`config.mk`:
```
export PLATFORM = ihp-sg13g2
export DESIGN_NAME = dm_arbiter
export DESIGN_NICKNAME = d
export VERILOG_FILES = /design/src/rtl/dm_arbiter.sv
export SDC_FILE = /design/constraint.sdc
export NUM_CORES = 1
export LEC_CHECK = 0
export ABC_AREA = 1
export BUFFER_PORTS_ARGS = -buffer_cell sg13g2_buf_2
export CAP_MARGIN = 20
export CORE_UTILIZATION = 40
export DETAILED_ROUTE_END_ITERATION = 12
export GPL_TIMING_DRIVEN = 0
export PLACE_DENSITY = 0.7
export RECOVER_POWER = 50
export SYNTH_ARGS = -nofsm -noshare
export SYNTH_HDL_FRONTEND = slang
export SYNTH_SLANG_ARGS = --single-unit
```
`constraint.sdc`:
```
create_clock -name clk -period 0.9 [get_ports clk]
set_input_delay 0.135 -clock clk [delete_from_list [all_inputs] [get_ports clk]]
set_output_delay 0.135 -clock clk [all_outputs]
set_load 0.03 [all_outputs]
```
`src/rtl/dm_arbiter.sv`:
```
// dm_arbiter
//   Shares one synchronous (1-cycle read latency) data memory between
//   NUM_REQ cores. Round-robin arbitration issues at most one access per
//   cycle. Read data is returned to the core that was granted, and the
//   cores' end_process flags are combined into one sticky all_done.
//
// Ports
//   clk        system clock, rising edge
//   rst_n      synchronous active-low reset
//   req        per-core request, held until the grant is seen
//   we         per-core write enable (1 = write, 0 = read)
//   addr       per-core address, core i at [i*ADDR_W +: ADDR_W]
//   wdata      per-core write data, core i at [i*DATA_W +: DATA_W]
//   done_in    per-core end_process
//   gnt        one-hot grant pulse (registered)
//   rvalid     one-hot read-data-valid pulse (registered)
//   rdata      read data broadcast, a pass-through of mem_rdata
//   mem_we     registered memory write enable
//   mem_addr   registered memory address
//   mem_wdata  registered memory write data
//   mem_rdata  memory read data, valid the cycle after mem_addr
//   all_done   sticky, high once every done_in bit has been seen
module dm_arbiter #(
  parameter int unsigned NUM_REQ = 2,
  parameter int unsigned ADDR_W  = 12,
  parameter int unsigned DATA_W  = 12
) (
  input  logic                      clk,
  input  logic                      rst_n,
  input  logic [NUM_REQ-1:0]        req,
  input  logic [NUM_REQ-1:0]        we,
  input  logic [NUM_REQ*ADDR_W-1:0] addr,
  input  logic [NUM_REQ*DATA_W-1:0] wdata,
  input  logic [NUM_REQ-1:0]        done_in,
  output logic [NUM_REQ-1:0]        gnt,
  output logic [NUM_REQ-1:0]        rvalid,
  output logic [DATA_W-1:0]         rdata,
  output logic                      mem_we,
  output logic [ADDR_W-1:0]         mem_addr,
  output logic [DATA_W-1:0]         mem_wdata,
  input  logic [DATA_W-1:0]         mem_rdata,
  output logic                      all_done
);

  localparam int unsigned PTR_W = $clog2(NUM_REQ);

  // Registered state
  logic [PTR_W-1:0]   r_ptr;
  logic [NUM_REQ-1:0] r_gnt;
  logic [NUM_REQ-1:0] r_rvalid;
  logic               r_mem_we;
  logic [ADDR_W-1:0]  r_mem_addr;
  logic [DATA_W-1:0]  r_mem_wdata;
  logic [NUM_REQ-1:0] r_seen;
  logic               r_all_done;

  // Arbitration datapath
  logic [NUM_REQ-1:0] w_elig;
  logic [NUM_REQ-1:0] w_rot;
  logic [NUM_REQ-1:0] w_oh_rot;
  logic [NUM_REQ-1:0] w_gnt_nxt;
  logic               w_any;
  logic               w_sel_we;
  logic [ADDR_W-1:0]  w_sel_addr;
  logic [DATA_W-1:0]  w_sel_wdata;
  logic [PTR_W-1:0]   w_ptr_nxt;
  logic [NUM_REQ-1:0] w_seen_nxt;

  // A core that is being granted this cycle still holds req; masking it
  // with the current grant prevents a second grant for the same access.
  assign w_elig = req & ~r_gnt;
  assign w_any  = |w_elig;

  // Rotate eligibility so the pointer position becomes bit 0; a plain
  // lowest-set-bit pick then implements the wrapping round-robin search.
  assign w_rot = NUM_REQ'({w_elig, w_elig} >> r_ptr);

  always_comb begin
    logic v_found;
    v_found  = 1'b0;
    w_oh_rot = '0;
    for (int unsigned k = 0; k < NUM_REQ; k++) begin
      if (w_rot[k] && !v_found) begin
        w_oh_rot[k] = 1'b1;
        v_found     = 1'b1;
      end
    end
  end

  // Rotate the one-hot pick back into core-index space.
  assign w_gnt_nxt = NUM_REQ'(({w_oh_rot, w_oh_rot} << r_ptr) >> NUM_REQ);

  // AND-OR select of the winning core's access fields and next pointer.
  always_comb begin
    w_sel_we    = 1'b0;
    w_sel_addr  = '0;
    w_sel_wdata = '0;
    w_ptr_nxt   = r_ptr;
    for (int unsigned i = 0; i < NUM_REQ; i++) begin
      if (w_gnt_nxt[i]) begin
        w_sel_we    = we[i];
        w_sel_addr  = addr[i*ADDR_W +: ADDR_W];
        w_sel_wdata = wdata[i*DATA_W +: DATA_W];
        w_ptr_nxt   = PTR_W'((i + 1) % NUM_REQ);
      end
    end
  end

  // all_done follows the updated mask, so the last done pulse sets it at
  // the same edge that records it.
  assign w_seen_nxt = r_seen | done_in;

  always_ff @(posedge clk) begin
    if (!rst_n) begin
      r_ptr       <= '0;
      r_gnt       <= '0;
      r_rvalid    <= '0;
      r_mem_we    <= 1'b0;
      r_mem_addr  <= '0;
      r_mem_wdata <= '0;
      r_seen      <= '0;
      r_all_done  <= 1'b0;
    end else begin
      r_gnt    <= w_gnt_nxt;
      r_mem_we <= w_sel_we;
      // A read granted last cycle has its data on mem_rdata this cycle.
      r_rvalid <= r_gnt & {NUM_REQ{~r_mem_we}};
      if (w_any) begin
        r_mem_addr  <= w_sel_addr;
        r_mem_wdata <= w_sel_wdata;
        r_ptr       <= w_ptr_nxt;
      end
      r_seen <= w_seen_nxt;
      if (&w_seen_nxt) begin
        r_all_done <= 1'b1;
      end
    end
  end

  assign gnt       = r_gnt;
  assign rvalid    = r_rvalid;
  assign rdata     = mem_rdata;
  assign mem_we    = r_mem_we;
  assign mem_addr  = r_mem_addr;
  assign mem_wdata = r_mem_wdata;
  assign all_done  = r_all_done;

endmodule

```
==> qor.yml <==
arrival_ns: 0.99
reg2reg_from: "gnt[1]$_SDFF_PN0_"
fp.dieArea_um2: 16600
startpoint_type: "flip-flop"
nNetsFinal: 446
synth.area.top_cells: "dfrbpq_1 46%, nor3_2 19%, nand3b_1 8.3%"
finalCritPeriodShare: 0.971
root_buffer: "buf_4"
dr.max_layer_used: "Metal4"
p_total_mw: 3.82
vias: 1783
hp-start: "we[1]"
cts_buffers: 9
die_x_um: 129
fin_area_um2: 5330
hold_path_class: "input port to flip-flop"
first_global_vias: 1918
yosysSeqAreaShare: 0.459
clkTransAtPathRegs_ns: 0.05
nWellTaps: 0
p_leak_nw: 228
die_h_um: 129
cts_hold_buf: 0
yosys.area.top_type: "dfrbpq_1"
grt_usage: 0.0720
cts_tree: "done"
fp.coreArea_um2: 8450
holdPathStages: 3
final_common_cell: "buf_2"
clock_latency_ns: 0.23
worstSetupPathType: "flip-flop to flip-flop"
ios: 110
yosys_warnings: 1
wl_um: 8790
start_util: 0.417
stdcell_count: 383
cap_violations: 0
p_per_area_nw_per_um2: 718
worst_pin_slew_ns: 0.202
viasPerCell: 4.66
drtIter0Drc: 72
syn_inst: 210
r2r_cells: 7
wl_metal2_um: 5000
antenna_found_initial: 0
grt_pass1_wl_um: 12800
synth_top_area_share: 0.459
drv_fanout: 0
firstDrtPassIters: 4
diodes: 0
hold_viol: 0
crit_required_ns: 1.01
holdPathEnd: "mem_we$_SDFF_PN0_"
metal3_wirelength_um: 3740
drc_errors: 0
wl_per_cell_um: 22.9
vdd_ir_drop_max_mv: 6.03
drtAntennaViolNets: 0
row_count: 24
drive_gt1_frac: 0.491
dp_cells: 351
syn_to_final_growth_pct: 51.1
regToRegSetupSlack_ns: 0.03
fmax_ghz: 1.14
synth_area_um2: 3520
slew_headroom: 0.920
gp_congestion: 0.544
avgSynthCellArea_um2: 16.8
grt_max_degree: 9
postPlaceCellArea_um2: 4720
skew_ns: 0.00458
final_cell_mix: "91 x buf_2, 43 x nor3_2, 38 x buf_1"
ys_types: 18
dp_hpwl_um: 6970
drv_slew: 0
clockBufferDepth: 2
status: "finished clean"
reg2reg_to: "mem_wdata[3]$_SDFFE_PN0P_"
grt_overflow: 0
port_buffers: 96
cp-end-kind: "flip-flop"
ys_ff_latch: 33
cts.sinks: 33
fin_crit_ns: 0.874
worstPathMaxFanout: 8
pre_cts_ws_ns: -0.352
wl_metal4_um: 39
setup_viol: 0
rsz0062_at_grt: "yes"
h-tree-depth: 3
fin_ws_ns: 0.0261
post-route-util: 0.630
cell usage after synthesis:
master and instances:
o21ai_1 3, nor3_1 10, nor3_2 42, nand2_2 2, inv_4 1, nor2_1 30, dfrbpq_1 33, nor2b_1 1
nand3b_1 23, inv_1 7, buf_4 2, a21oi_1 1, nand2_1 28, tiehi 1, buf_1 16, buf_2 4
nand3_1 2, buf_8 4
kinds of logic after synthesis:
logic type,after synthesis,synth area share
simple gates,138,0.437
other cells,1,0.00206
flops,33,0.459
buf+inv,34,0.0922
compound gates,4,0.0103
sequential cells by signal (all words and copies together), names as in the netlist:
signal / flops
all_done: 1
gnt: 2
mem_addr: 12
mem_wdata: 12
mem_we: 1
r_ptr: 1
r_seen: 2
rvalid: 2
timing repair:
action                     in CTS  in global routing
pin swaps                       5                  9
gates resized for setup        31                 30
setup endpoints to repair      25                 25
setup buffers                   9                  8
gates cloned                    0                  0
worst max-delay path: stages (launching register included):
cell and delay, ns:
dfrbpq_2 0.20, inv_4 0.03, nand2_2 0.06, buf_4 0.09
buf_8 0.07, buf_8 0.08, nor3_1 0.15, nor3_2 0.07
metrics by stage:
stage | setup TNS (ns) | hold slack [ns]
global placement | -1.62 | 0.269
floorplan | 0 | 0.232
global route | -0.267 | 0.0520
CTS | 0 | 0.0558
detailed placement | -6.11 | 0.268
finish | 0 | 0.0665
where the power goes:
group          internal [mW]  switching [mW]  total, mW
sequential              2.13          0.0380       2.17
combinational          0.423           0.464      0.887
clock                  0.389           0.376      0.765
total                   2.94           0.878       3.82
area by class of cell:
class / instances / area, um^2
Inverter: 8 / 56.2
Buffer: 26 / 337
Multi-Input combinational cell: 142 / 1640
Sequential cell: 33 / 1620
Fill cell: 472 / 3120
Timing Repair Buffer: 125 / 1260
Clock inverter: 7 / 38.1
Tie cell: 33 / 240
Clock buffer: 9 / 131
worst max path at each step:
stage / startpoint / slack (ns) / to / cells past startpoint
3_3_place_gp: req[0] / -0.09 / mem_addr[3]$_SDFFE_PN0P_ / 6
3_5_place_dp: req[0] / -0.35 / mem_addr[10]$_SDFFE_PN0P_ / 7
2_1_floorplan: gnt[0]$_SDFF_PN0_ / 0.008 / mem_addr[10]$_SDFFE_PN0P_ / 4
6_report: gnt[1]$_SDFF_PN0_ / 0.03 / mem_wdata[3]$_SDFFE_PN0P_ / 7
4_1_cts: gnt[0]$_SDFF_PN0_ / 0.003 / mem_addr[11]$_SDFFE_PN0P_ / 7
5_1_grt: gnt[1]$_SDFF_PN0_ / -0.06 / mem_wdata[3]$_SDFFE_PN0P_ / 7
routing by layer:
metal | global-route usage | up-vias
Metal1 | - | 1024
Metal2 | 0.180 | 749
Metal3 | 0.115 | 10
Metal4 | 0 | 0
Metal5 | 0 | -
(Power assumes the default switching activity.)
